<file path="src/rtl/pc_fetch_gen.sv">
// -----------------------------------------------------------------------------
// pc_fetch_gen
//   IF-stage program-counter generator with a valid/ready fetch handshake
//   toward the instruction memory port.
//   - Keeps req_valid and pc stable from the first cycle req_valid is high
//     until that request is accepted (fire).
//   - Queues one redirect (flush or branch) that arrives while a request is
//     held. It is applied on the cycle after the fire.
//   - Marks the accepted beat as wrong-path (fetch_discard) when a flush was
//     queued behind it.
//
// Ports
//   clk                 in   1       clock, rising edge
//   reset               in   1       asynchronous reset, active low
//   stall               in   1       1 = do not launch a new fetch
//   branch_flag         in   1       ID-stage branch taken
//   branch_target_addr  in   ADDR_W  branch target
//   flush               in   1       exception/eret flush
//   except_pc           in   ADDR_W  flush target
//   req_ready           in   1       memory accepts the request this cycle
//   req_valid           out  1       fetch request valid
//   pc                  out  ADDR_W  fetch address (= request address)
//   fetch_discard       out  1       accepted beat is wrong-path; drop it
//   fetch_adel          out  1       misaligned fetch address
//
// Build option
//   PC_ALIGN_CHECK_EN : when defined, fetch_adel flags a valid request whose
//                       pc is not a multiple of INST_BYTES. When undefined,
//                       fetch_adel is tied low and no alignment logic exists.
// -----------------------------------------------------------------------------
module pc_fetch_gen #(
  parameter int                ADDR_W     = 32,
  parameter logic [ADDR_W-1:0] RESET_ADDR = 32'hbfc00000,
  parameter int                INST_BYTES = 4,
  parameter int                BOOT_DELAY = 1
) (
  input  logic              clk,
  input  logic              reset,
  input  logic              stall,
  input  logic              branch_flag,
  input  logic [ADDR_W-1:0] branch_target_addr,
  input  logic              flush,
  input  logic [ADDR_W-1:0] except_pc,
  input  logic              req_ready,
  output logic              req_valid,
  output logic [ADDR_W-1:0] pc,
  output logic              fetch_discard,
  output logic              fetch_adel
);

  localparam int CNT_W = (BOOT_DELAY < 2) ? 1 : $clog2(BOOT_DELAY + 1);
  localparam logic [ADDR_W-1:0] PC_STEP = ADDR_W'(INST_BYTES);

  typedef enum logic {
    ST_BOOT = 1'b0,
    ST_RUN  = 1'b1
  } state_t;

  state_t            state_q, state_d;
  logic [CNT_W-1:0]  boot_cnt_q, boot_cnt_d;
  logic [ADDR_W-1:0] pc_q, pc_d;
  logic              held_q, held_d;
  logic              pend_v_q, pend_v_d;
  logic              pend_flush_q, pend_flush_d;
  logic [ADDR_W-1:0] pend_addr_q, pend_addr_d;

  logic              fire;
  logic              hold;

  // ---------------------------------------------------------------------------
  // State register (and all other flops)
  // ---------------------------------------------------------------------------
  always_ff @(posedge clk or negedge reset) begin
    if (!reset) begin
      state_q      <= ST_BOOT;
      boot_cnt_q   <= CNT_W'(BOOT_DELAY);
      pc_q         <= RESET_ADDR;
      held_q       <= 1'b0;
      pend_v_q     <= 1'b0;
      pend_flush_q <= 1'b0;
      pend_addr_q  <= '0;
    end else begin
      state_q      <= state_d;
      boot_cnt_q   <= boot_cnt_d;
      pc_q         <= pc_d;
      held_q       <= held_d;
      pend_v_q     <= pend_v_d;
      pend_flush_q <= pend_flush_d;
      pend_addr_q  <= pend_addr_d;
    end
  end

  // ---------------------------------------------------------------------------
  // Next-state logic: BOOT lasts exactly BOOT_DELAY cycles, RUN is terminal.
  // ---------------------------------------------------------------------------
  always_comb begin
    state_d    = state_q;
    boot_cnt_d = boot_cnt_q;
    case (state_q)
      ST_BOOT: begin
        if (boot_cnt_q != '0) begin
          boot_cnt_d = boot_cnt_q - CNT_W'(1);
        end
        // Leave BOOT on the cycle the counter steps from 1 to 0.
        if (boot_cnt_q <= CNT_W'(1)) begin
          state_d = ST_RUN;
        end
      end
      ST_RUN:  state_d = ST_RUN;
      default: state_d = ST_BOOT;
    endcase
  end

  // ---------------------------------------------------------------------------
  // Output logic: handshake qualifiers
  // ---------------------------------------------------------------------------
  always_comb begin
    req_valid = 1'b0;
    fire      = 1'b0;
    hold      = 1'b0;
    if (state_q == ST_RUN) begin
      // A held request stays valid even when stall rises.
      req_valid = ~stall | held_q;
      fire      = req_valid & req_ready;
      hold      = req_valid & ~req_ready;
    end
  end

  // ---------------------------------------------------------------------------
  // PC / pending-redirect datapath
  // ---------------------------------------------------------------------------
  always_comb begin
    pc_d         = pc_q;
    pend_v_d     = pend_v_q;
    pend_flush_d = pend_flush_q;
    pend_addr_d  = pend_addr_q;
    held_d       = hold;

    if (state_q == ST_RUN) begin
      if (flush && hold) begin
        // A queued flush overrides any queued branch.
        pend_addr_d  = except_pc;
        pend_v_d     = 1'b1;
        pend_flush_d = 1'b1;
      end else if (flush) begin
        pc_d         = except_pc;
        pend_v_d     = 1'b0;
        pend_flush_d = 1'b0;
      end else if (fire) begin
        if (pend_v_q) begin
          pc_d = pend_addr_q;
        end else if (branch_flag) begin
          pc_d = branch_target_addr;
        end else begin
          pc_d = pc_q + PC_STEP;  // wraps modulo 2^ADDR_W
        end
        pend_v_d     = 1'b0;
        pend_flush_d = 1'b0;
      end else if (branch_flag && hold) begin
        // A branch behind a queued flush is wrong-path and is dropped.
        if (!pend_flush_q) begin
          pend_addr_d = branch_target_addr;
          pend_v_d    = 1'b1;
        end
      end
      // A branch seen while stalled and not held is ignored: ID presents it
      // again once the stall clears.
    end
  end

  assign pc            = pc_q;
  assign fetch_discard = fire & pend_flush_q;

`ifdef PC_ALIGN_CHECK_EN
  localparam logic [ADDR_W-1:0] ALIGN_MASK = ADDR_W'(INST_BYTES - 1);
  // The misaligned request is still issued; this only tags the beat.
  assign fetch_adel = req_valid & ((pc_q & ALIGN_MASK) != '0);
`else
  assign fetch_adel = 1'b0;
`endif

endmodule

</file>
<file path="config.mk">
export PLATFORM = ihp-sg13g2
export DESIGN_NAME = pc_fetch_gen
export DESIGN_NICKNAME = d
export VERILOG_FILES = /design/src/rtl/pc_fetch_gen.sv
export SDC_FILE = /design/constraint.sdc
export NUM_CORES = 1
export LEC_CHECK = 0
export ABC_AREA = 1
export BUFFER_PORTS_ARGS = -buffer_cell sg13g2_buf_2
export CORE_ASPECT_RATIO = 1.1
export CORE_MARGIN = 30
export CORE_UTILIZATION = 57
export CTS_BUF_LIST = sg13g2_buf_8
export CTS_CLUSTER_DIAMETER = 80
export CTS_CLUSTER_SIZE = 5
export DETAILED_ROUTE_END_ITERATION = 10
export GPL_ROUTABILITY_DRIVEN = 0
export PLACE_DENSITY = 0.95
export SYNTH_ARGS = -nofsm -noshare
export SYNTH_HDL_FRONTEND = slang
export SYNTH_SLANG_ARGS = --single-unit
</file>
<file path="constraint.sdc">
create_clock -name clk -period 3.42 [get_ports clk]
set_input_delay 0.513 -clock clk [delete_from_list [all_inputs] [get_ports clk]]
set_output_delay 0.513 -clock clk [all_outputs]
set_load 0.05 [all_outputs]
</file>
### After elaboration in Yosys (flattened, before gate mapping)

Cells that the tools add are included.

* register bits after elaboration: 68
* input port bits: 70
* output and inout bits: 35
* word-level logic and storage cells: 48

* add/subtract/negate cells: 1
* equality and inequality tests: 4
* mux-type cells: 20
* bitwise logic cells: 7
* reduce and logical (&&, ||, !) cells: 10

Operators with widths (number)
* two-way mux 32 bit: 9
* adder 32 x 3 -> 32 bit (second input constant): 1
* two-way mux 1 bit: 11
* != test 2 x 1 -> 1 bit (second input constant): 3
* AND reduction 3 bit: 2
* AND reduction 5 bit: 1
* != test 4 x 2 -> 1 bit (second input constant): 1
* nonzero test 2 bit: 2
* nonzero test 4 bit: 1
* bitwise AND 1 bit: 3
* inverter 1 bit: 3
* nonzero test 3 bit: 1
* logical AND 1 bit: 2
* AND reduction 2 bit: 1
* OR 1 bit: 1

### Logic depth before layout (Yosys ltp)

Gate-level depths: netlist of the first run.

* depth in word-level cells: 9
* mapped depth: 17

### Least setup slack after synthesis of the first run

No wires, ideal clock.

* path type: flip-flop to flip-flop
* start point: register pc_q[3] (netlist: pc[3])
* end point: register pc_q[31] (netlist: pc[31])
* library setup time: 0.118 ns
* data arrival time: 2.544 ns
* required time: 3.302 ns
* path slack: 0.758 ns
* stages on the path, launching flop included: 18
* buffers on the path: 0
* cells stage by stage: dfrbpq_1 nand3_1 nor3_2 nand4_1 nor3_2 nand4_1 nor3_2 nand4_1 nor3_2 nand4_1 nor3_2 nand3_1 nand2_1 nand2_1 nand2_2 nand2_2 nand2_2 nand2_2

* word-level cells in the longest chain between the ends: 5

Ends and longest elaborated chain
* start: declaration: RTL line 61 `logic [ADDR_W-1:0] pc_q, pc_d;`
* start signal: assignment: RTL line 85 `pc_q <= pc_d;`
* adder 32 x 3 -> 32 bit: RTL line 155 `pc_d = pc_q + PC_STEP;`
* two-way mux 32 bit: RTL line 152 `end else if (branch_flag) begin`
* two-way mux 32 bit: RTL line 150 `if (pend_v_q) begin`
* two-way mux 32 bit: RTL line 149 `end else if (fire) begin`
* two-way mux 32 bit: RTL line 145 `end else if (flush) begin`

Every way passes these cells. The select of a mux whose other input is x is not followed.
A chain may end at the register's enable or synchronous reset.

### Worst setup path after layout of the first run

* start point: register pc_q[3] (netlist: pc[3])
* end point: register pc_q[29] (netlist: pc[29])

The elaborated chain is that of the path after synthesis.

==> key figures, run 1 <==
CTS
  • CTS tree: built
  • H-Tree Depth: 4
  • Num CTS Buffers: 17
  • Deepest clock path buffer count: 2
  • Clk sinks: 68
  • Hold_buf cts: 0
  • Clock Root Buffer: buf_8
  • Reg clk slew, reported paths: 30 ps
  • Clock latency on the worst-skew pair: 220 ps

GRT
  • Number of global-route vias before repair: between 4000 and 5000
  • Antenna violations before repair: 0
  • Largest net degree at the start of global routing: 17
  • First-pass GRT wire length: 29.9 mm
  • Grt ovf: 0
  • Gr usage total: 8.41%

Floorplan
  • # rows: 32
  • I/O pins: 105
  • Core area: between 10000 and 15000 µm²
  • Well-Tap Cells: 0
  • Die Width: 171 µm
  • Starting Density: about 58%
  • Die Y-Extent: 182 µm
  • Die area: 31000 µm²

Placement
  • Half-perimeter wire length after placement: 15.7 mm
  • Post-DP Area: between 8000 and 9000 µm²
  • IO buf count: 103
  • Post-place setup slack: 480 ps

Final layout
  • Fillers: 627
  • Most common cell after layout, fill and taps aside: buf_2
  • Area grow syn2layout: 19.3%
  • Post-layout net count: around 780
  • Finished Cell Area: 9170 µm²
  • Fraction of layout cells with a size suffix above 1: 18.4%
  • Antenna cells: 0
  • Final core utilization: 68.7%
  • Most frequent cells in the layout: 104 x buf_2, 98 x o21ai_1, 88 x inv_1

Drt
  • Total iterations of the first detailed-routing run: 7
  • First DRT Iteration DRCs: 419
  • DR vias: 4729
  • Metal2 WL: between 10 and 15 mm
  • Final wirelength: 19.7 mm
  • Metal4 Routed Length: between 1.5 and 2 mm
  • Vias per cell: 6.54
  • WL/cell: 27.2 µm
  • Antenna-violating nets left: 0
  • DR DRC count: 0
  • Metal3 routed WL: 7.82 mm
  • Uppermost layer routed: Metal5

Critical path
  • CP arrival: 3090 ps
  • Crit start category: flop
  • CP bufs+invs: 1
  • Highest-delay cell along the critical path: nand4_1
  • Slowest stage delay, CP: ~270 ps
  • CP Capture Type: flop
  • Cell repeated most along the worst path: nor3_2
  • CP top delay family: simple AND/OR/NAND/NOR gates
  • CP Max Fanout: 7
  • Critical Setup Path Class: flop to flop
  • CP Data Required Time: 3530 ps
  • CP cell instances: nand3_1 -> nor3_2 -> nand4_1 -> nor3_2 -> nand4_1 -> buf_2 -> nor3_2 -> nand4_1 -> nor3_2 -> nand4_1 -> nor3_2 -> nand2_1 -> nand2_1 -> nand3_1 -> nand2_1 -> nand2_2 -> nand2_2 -> nand2_2

Status
  • Status: finished, violations left
  • Failing checks: max-fanout violations

Worst hold path
  • HP Class: flop to flop

STA
  • Final Setup Violations: 0
  • RSZ-0062 raised after global routing: false
  • Max Clk Rate: 0.336 GHz
  • Worst setup margin: 442 ps
  • Minimum hold slack: 294 ps
  • Least-Margin Pin Slew: roughly 380 ps
  • Setup TNS: 0 ps
  • Max-fanout violation count: 1
  • Tmin final: 2980 ps
  • Rel. slew slack: 84.9%
  • Worst Skew: 3.50 ps
  • Final Hold Vio Count: 0
  • Final Max Slew Viols: 0
  • Final period util: ~87%

Pwr
  • Pleak: 0.325 µW
  • Pwr dens: 273 nW/µm²
  • VDD IR max: slightly above 0.004 V

Synthesis
  • Ys Warns: 1
  • Largest cells by area after synthesis: dfrbpq_1 43%, o21ai_1 12%, nand2_1 5.7%
  • Top FF cell, synth: dfrbpq_1
  • Post-synth top area cell: dfrbpq_1
  • Sequential area share after synthesis: roughly 43%
  • Post-synth cell types: 26
  • Avg Synthesized Cell Area: 13.5 µm²
  • Netlist Area Pre-Place: just under 8000 µm²
  • Synth Net Count: 639
  • Post-synth top area share: 43.3%
  • Seq cells post-synth: 68
  • Syn Inst Count: 569

Flow run
  • Max Cap Viol: 0
==> cells by family after synthesis <==
| logic type | count (synthesis) | share of synthesized area [%] |
|---|---|---|
| other cells | 2 | 0.189 |
| mux | 2 | 0.472 |
| compound gates | 172 | 22.1 |
| xor+xnor | 10 | 1.89 |
| flops | 68 | 43.3 |
| buf+inv | 115 | 10.1 |
| simple gates | 200 | 21.9 |
==> through the flow <==
step                      std cells  power [µW]
final                           723        2500
after global routing            723        2600
after CTS                       720        2500
after detailed placement        691        1900
after global placement          691        1870
after floorplan                 569        1710
==> what timing repair did <==
action	CTS	global route
endpoints found under the setup margin	0	3
resized for setup	0	0
setup buffers	0	3
==> metal layers <==
layer	global-route usage (%)	vias to the layer above
Metal5	0	-
Metal4	0.341	4
Metal3	11.7	342
Metal2	22.7	2129
Metal1	-	2254
==> worst min-delay path, stage by stage (launching register included) <==
cell and delay (ps):
dfrbpq_1 180, nand2b_1 40, o21ai_1 40
==> cell type report <==
class	instances	area, µm²	share of cell area (%)
Timing Repair Buffer	164	1380	15.0
Multi-Input combinational cell	384	3570	38.9
Sequential cell	68	3330	36.3
Inverter	76	414	4.51
Clock inverter	12	65.3	0.712
Clock buffer	17	401	4.37
Tie cell	2	14.5	0.158
==> report_power, final <==
part	internal (µW)	switching, µW
combinational	179	365
sequential	1280	69.8
clock	372	234
total	1830	669
==> registers in the layout (all words and copies together) (netlist names) <==
name and flops:
pend_addr_q 32, state_q 1, held_q 1, pc 32
pend_flush_q 1, pend_v_q 1
==> synthesized netlist by cell type, types with 7 or more instances <==
cell type,number
o21ai_1,98
inv_1,76
nand2b_1,30
a22oi_1,14
buf_1,31
nand2_1,60
a21oi_1,39
a221oi_1,20
xnor2_1,10
dfrbpq_1,68
nand2_2,7
nand3_1,36
nor2_1,51
==> path summary, 6_finish.rpt <==
check                                start         endpoint  slack (ps)  cells after the start
max                                  pc[3]           pc[29]         440                     18
min                        pend_addr_q[30]  pend_addr_q[30]         290                      2
max reg2reg                          pc[3]           pc[29]         440                     18
min reg2reg                pend_addr_q[30]  pend_addr_q[30]         290                      2
max in group asynchronous            reset            pc[2]        2230                      4
min in group asynchronous            reset            pc[0]         540                      1
No activity file was read; power rests on OpenSTA's default activity.
==> run 2: changes to the inputs <==
==> constraint.sdc (replaced) <==
create_clock -name clk -period 3.42 [get_ports clk]
set_input_delay 0.342 -clock clk [delete_from_list [all_inputs] [get_ports clk]]
set_output_delay 0.342 -clock clk [all_outputs]
set_load 0.05 [all_outputs]
==> key figures, run 2 (synthesis results as in run 1) <==
Status
  • Status: finished, violations left
  • Failing checks: max-fanout violations

Pwr
  • VDD IR max: 0.00452 V (+9.3%)
  • Pwr dens: 272 nW/µm² (-0.26%)
  • Final Total Pwr: 2500 µW (about the same)
  • Pleak: 0.322 µW (-0.97%)

Critical path
  • Crit start category: flop
  • RR Startpoint: pc[3]
  • Critical path launch point: pc[3]
  • CP arrival: 3230 ps (+140 ps)
  • CP Capture Type: flop
  • CP Max Fanout: 6 (-1)
  • CP Data Required Time: 3520 ps (about the same)
  • Critical Setup Path Class: flop to flop

Floorplan
  • Core area: 13400 µm² (unchanged)
  • Die Y-Extent: 182 µm (unchanged)
  • Die area: 31000 µm² (unchanged)
  • Well-Tap Cells: 0 (unchanged)
  • Die Width: 171 µm (unchanged)
  • Starting Density: 57.6% (unchanged)
  • I/O pins: 105 (unchanged)
  • # rows: 32 (unchanged)

CTS
  • Clock Root Buffer: buf_8
  • Hold_buf cts: 0 (unchanged)
  • H-Tree Depth: 4 (unchanged)
  • Clock latency on the worst-skew pair: 230 ps (about the same)
  • Post_cts resized: 0 (unchanged)
  • Num CTS Buffers: 17 (unchanged)
  • Clk sinks: 68 (unchanged)
  • CTS tree: built
  • Post-CTS setup buffer count: 0 (unchanged)
  • Reg clk slew, reported paths: 30 ps (about the same)
  • Deepest clock path buffer count: 2 (unchanged)

Final layout
  • Fraction of layout cells with a size suffix above 1: 18.3% (-0.10 points)
  • Post-layout net count: 787 (+0.51%)
  • Final std cells w/o fill: 727 (+0.55%)
  • Fillers: 625 (-0.32%)
  • Most frequent cells in the layout: 104 x buf_2, 98 x o21ai_1, 88 x inv_1
  • Antenna cells: 0 (unchanged)
  • Finished Cell Area: 9200 µm² (+0.32%)
  • Most common cell after layout, fill and taps aside: buf_2
  • Area grow syn2layout: 19.7%

STA
  • Setup TNS: 0 ps (unchanged)
  • Tmin final: 3140 ps (+161 ps)
  • Max-fanout violation count: 1 (unchanged)
  • Rel. slew slack: 85.8% (+0.89 points)
  • Final Setup Violations: 0 (unchanged)
  • Final Hold Vio Count: 0 (unchanged)
  • Final Max Slew Viols: 0 (unchanged)
  • Least-Margin Pin Slew: 356 ps (-22.2 ps)
  • Final period util: 91.8% (+4.7 points)
  • Max Clk Rate: 0.319 GHz (-5.1%)
  • RSZ-0062 raised after global routing: false
  • Minimum hold slack: 292 ps (-1.41 ps)
  • Worst Skew: 2.86 ps (-0.643 ps)

Worst hold path
  • HP Class: flop to flop
  • Critical hold path startpoint: pend_addr_q[30]

Drt
  • Final wirelength: 19.7 mm (+0.23%)
  • Vias per cell: 6.54 (about the same)
  • DR DRC count: 0 (unchanged)
  • WL/cell: 27.1 µm (-0.32%)
  • First DRT Iteration DRCs: 343 (-18%)
  • Antenna-violating nets left: 0 (unchanged)
  • DR vias: 4753 (+0.51%)
  • Total iterations of the first detailed-routing run: 4 (-3)

GRT
  • Grt ovf: 0 (unchanged)
  • Largest net degree at the start of global routing: 17 (unchanged)
  • Number of global-route vias before repair: 4346 (-0.91%)
  • Gr usage total: 8.40% (-0.016 points)
  • Antenna violations before repair: 0 (unchanged)
  • First-pass GRT wire length: 29.5 mm (-1.1%)

Flow run
  • Max Cap Viol: 0 (unchanged)

Placement
  • IO buf count: 103 (unchanged)
  • Dpl cells: 692 (+0.14%)
  • Post-DP Area: 8690 µm² (about the same)
  • Half-perimeter wire length after placement: 15.7 mm (about the same)
[run 2: cell types whose count changed in the layout (fill, tap and decap cells not counted), sizes merged]
cell / before / now
buf: 181 / 185
[run 2: path summary, 6_finish.rpt]
check,cells past startpoint,endpoint,slack (ps)
setup / recovery,17,pc[27],280
hold / removal,2,pend_addr_q[30],290
setup reg to reg,17,pc[27],280
hold reg to reg,2,pend_addr_q[30],290
max in group asynchronous,5,pend_addr_q[15],2100
min in group asynchronous,1,pc[0],340
[run 2: power breakdown]
| group | internal (µW) | switching [µW] | total (µW) |
|---|---|---|---|
| registers | 1280 | 70.0 | 1350 |
| clock network | 372 | 234 | 606 |
| logic | 179 | 366 | 545 |
| total | 1830 | 670 | 2500 |
[run 2: layer usage]
layer,wire length [µm],vias up,GRT usage (%)
Metal5,0,-,0
Metal3,7740,315,11.5
Metal1,-,2267,-
Metal2,10200,2171,23.2
Metal4,1780,0,0.128
[run 2: cell type report]
type	instances	area, µm²	area share (%)
Timing Repair Buffer	168	1410	15.3
Tie cell	2	14.5	0.158
Clock inverter	12	65.3	0.710
Multi-Input combinational cell	384	3570	38.8
Inverter	76	414	4.50
Clock buffer	17	401	4.36
Sequential cell	68	3330	36.2
[run 2: metrics by stage]
stage          util [%]  worst slack [ps]
6_report           68.9               282
3_5_place_dp       65.1               362
4_1_cts            68.5               284
2_1_floorplan         -               758
3_3_place_gp       65.1               637
5_1_grt            68.9              12.6
[run 2: critical path: stages, from the launching register on]
cell and delay, ps:
dfrbpq_1 230, nand3_1 200, nor3_2 190, nand4_1 310, nor3_2 220, nand4_1 160, buf_2 120, nor3_2 140
nand4_1 250, nor3_2 170, nand4_1 290, nor3_2 240, buf_1 150, xnor2_1 100, nand2_1 60, nand2_1 40
nand3_1 80, o21ai_1 50
==> run 3: changes to the inputs <==
--- a/config.mk
+++ b/config.mk
@@ -7,7 +7,7 @@
 export LEC_CHECK = 0
 export ABC_AREA = 1
 export BUFFER_PORTS_ARGS = -buffer_cell sg13g2_buf_2
-export CORE_ASPECT_RATIO = 1.1
+export CORE_ASPECT_RATIO = 0.6
 export CORE_MARGIN = 30
 export CORE_UTILIZATION = 57
 export CTS_BUF_LIST = sg13g2_buf_8
==> key figures, run 3 (synthesis results as in run 1) <==
Floorplan
  • I/O pins: 105 (unchanged)
  • Die Y-Extent: 150 µm (-18%)
  • # rows: 23 (-28%)
  • Starting Density: 59.2% (+1.7 points)
  • Core area: 13000 µm² (-2.8%)
  • Die Width: 210 µm (+23%)
  • Well-Tap Cells: 0 (unchanged)
  • Die area: 31500 µm² (+1.4%)

Final layout
  • Final std cells w/o fill: 723 (-0.55%)
  • Post-layout net count: 783 (-0.51%)
  • Fraction of layout cells with a size suffix above 1: 18.3% (-0.037 points)
  • Most common cell after layout, fill and taps aside: buf_2
  • Area grow syn2layout: 19.3%
  • Most frequent cells in the layout: 103 x buf_2, 98 x o21ai_1, 88 x inv_1
  • Fillers: 633 (+1.3%)
  • Antenna cells: 0 (unchanged)

CTS
  • Clk sinks: 68 (unchanged)
  • Reg clk slew, reported paths: 30 ps (about the same)
  • Num CTS Buffers: 17 (unchanged)
  • Clock latency on the worst-skew pair: 230 ps (about the same)
  • Post-CTS setup buffer count: 0 (unchanged)
  • Clock Root Buffer: buf_8
  • Deepest clock path buffer count: 2 (unchanged)
  • CTS tree: built
  • Hold_buf cts: 0 (unchanged)
  • Post_cts resized: 0 (unchanged)
  • H-Tree Depth: 4 (unchanged)

Status
  • Status: finished, violations left
  • Failing checks: max-fanout violations

Critical path
  • Reg2reg end: pc[30]
  • Slowest stage delay, CP: 300 ps (about the same)
  • Cell repeated most along the worst path: nor3_2
  • CP arrival: 3240 ps (about the same)
  • RR Startpoint: pc[3]
  • CP cell instances: nand3_1 -> nor3_2 -> nand4_1 -> nor3_2 -> nand4_1 -> nor3_2 -> nand4_1 -> nor3_2 -> nand4_1 -> nor3_2 -> nand2_1 -> nand2b_1 -> nand3_1 -> a21oi_1 -> nand2b_1
  • Critical Setup Path Class: flop to flop
  • CP top delay family: simple AND/OR/NAND/NOR gates
  • FF-to-FF path depth: 15 (-2)
  • Highest-delay cell along the critical path: nand4_1
  • CP Data Required Time: 3530 ps (about the same)
  • CP Capture Type: flop
  • CP bufs+invs: 0 (-2)
  • Reg2reg setup slack: 290 ps (about the same)
  • Crit start category: flop
  • CP Max Fanout: 7 (+1)

GRT
  • Gr usage total: 8.37% (-0.022 points)
  • Largest net degree at the start of global routing: 17 (unchanged)
  • Grt ovf: 0 (unchanged)
  • Antenna violations before repair: 0 (unchanged)
  • First-pass GRT wire length: 30.1 mm (+1.8%)
  • Number of global-route vias before repair: 4514 (+3.9%)

STA
  • Final Hold Vio Count: 0 (unchanged)
  • RSZ-0062 raised after global routing: false
  • Worst Skew: 3.42 ps (+0.560 ps)
  • Setup TNS: 0 ps (unchanged)
  • Max Clk Rate: 0.319 GHz (+0.17%)
  • Max-fanout violation count: 1 (unchanged)
  • Final Max Slew Viols: 0 (unchanged)
  • Least-Margin Pin Slew: 318 ps (-37.3 ps)
  • Rel. slew slack: 87.3% (+1.5 points)
  • Final Setup Violations: 0 (unchanged)
  • Final period util: 91.6% (-0.16 points)
  • Tmin final: 3130 ps (-5.31 ps)

Drt
  • DR vias: 4507 (-5.2%)
  • DR DRC count: 0 (unchanged)
  • Metal2 WL: 9.53 mm (-6.6%)
  • Total iterations of the first detailed-routing run: 5 (+1)
  • WL/cell: 27.6 µm (+1.7%)
  • Metal3 routed WL: 9.49 mm (+23%)
  • Metal4 Routed Length: 891 µm (-50%)
  • First DRT Iteration DRCs: 388 (+13%)
  • Uppermost layer routed: Metal5
  • Antenna-violating nets left: 0 (unchanged)
  • Final wirelength: 20.0 mm (+1.2%)
  • Vias per cell: 6.23 (-4.7%)

Placement
  • Dpl cells: 694 (+0.29%)
  • Half-perimeter wire length after placement: 16.3 mm (+4.2%)
  • IO buf count: 103 (unchanged)

Pwr
  • Pleak: 0.293 µW (-8.9%)
  • VDD IR max: 0.00460 V (+1.8%)
  • Pwr dens: 273 nW/µm² (+0.34%)

Flow run
  • Max Cap Viol: 0 (unchanged)

Worst hold path
  • Critical hold path startpoint: pend_addr_q[1]
  • Hold depth: 2 (unchanged)
  • Worst hold endpoint: pend_addr_q[1]
  • HP Class: flop to flop
## run 3: cell count changes in the layout (fill, tap and decap cells not counted), sizes merged
cell  previous run  this run
buf            185       181
## run 3: worst register-to-register path: cells and delay by family (launching register included)
family / cells / stage delay, ps
AND/OR/NAND/NOR: 14 / 2700
flip-flops: 1 / 230
AO/OA/AOI/OAI: 1 / 80
## run 3: how the worst max path moves through the flow
stage               startpoint      to  slack, ps  depth (start not counted)
floorplan                pc[3]  pc[31]        760                         17
global placement         pc[3]  pc[31]        610                         17
detailed placement       pc[3]  pc[30]        380                         15
CTS                      pc[3]  pc[30]        350                         15
global route             pc[3]  pc[30]         20                         15
finish                   pc[3]  pc[30]        290                         15
## run 3: metal layers
metal   global-route usage (%)  vias to the layer above
Metal4                   0.128                        5
Metal2                    19.6                     2061
Metal1                       -                     2252
Metal3                    14.4                      189
Metal5                       0                        -
## run 3: cell type report
| type | instances | area (µm²) | area share (%) |
|---|---|---|---|
| Sequential cell | 68 | 3330 | 36.3 |
| Multi-Input combinational cell | 384 | 3570 | 38.9 |
| Clock inverter | 12 | 65.3 | 0.712 |
| Tie cell | 2 | 14.5 | 0.158 |
| Timing Repair Buffer | 164 | 1380 | 15.0 |
| Clock buffer | 17 | 401 | 4.37 |
| Inverter | 76 | 414 | 4.51 |
## run 3: where the power goes
part	switching (µW)	internal, µW	total [µW]
Clock	229	372	601
Sequential	68.7	1280	1350
Combinational	371	180	551
Total	670	1830	2500
## run 3: per-stage QoR
stage / setup slack (ps) / hold slack (ps) / area (µm²) / utilization [%] / total power, µW
2_1_floorplan: 758 / 268 / 7690 / - / 1710
3_3_place_gp: 606 / 278 / 8700 / 67.0 / 1880
3_5_place_dp: 381 / 284 / 8700 / 67.0 / 1900
4_1_cts: 345 / 289 / 9170 / 70.6 / 2510
5_1_grt: 17.1 / 293 / 9170 / 70.6 / 2600
6_report: 287 / 292 / 9170 / 70.6 / 2500
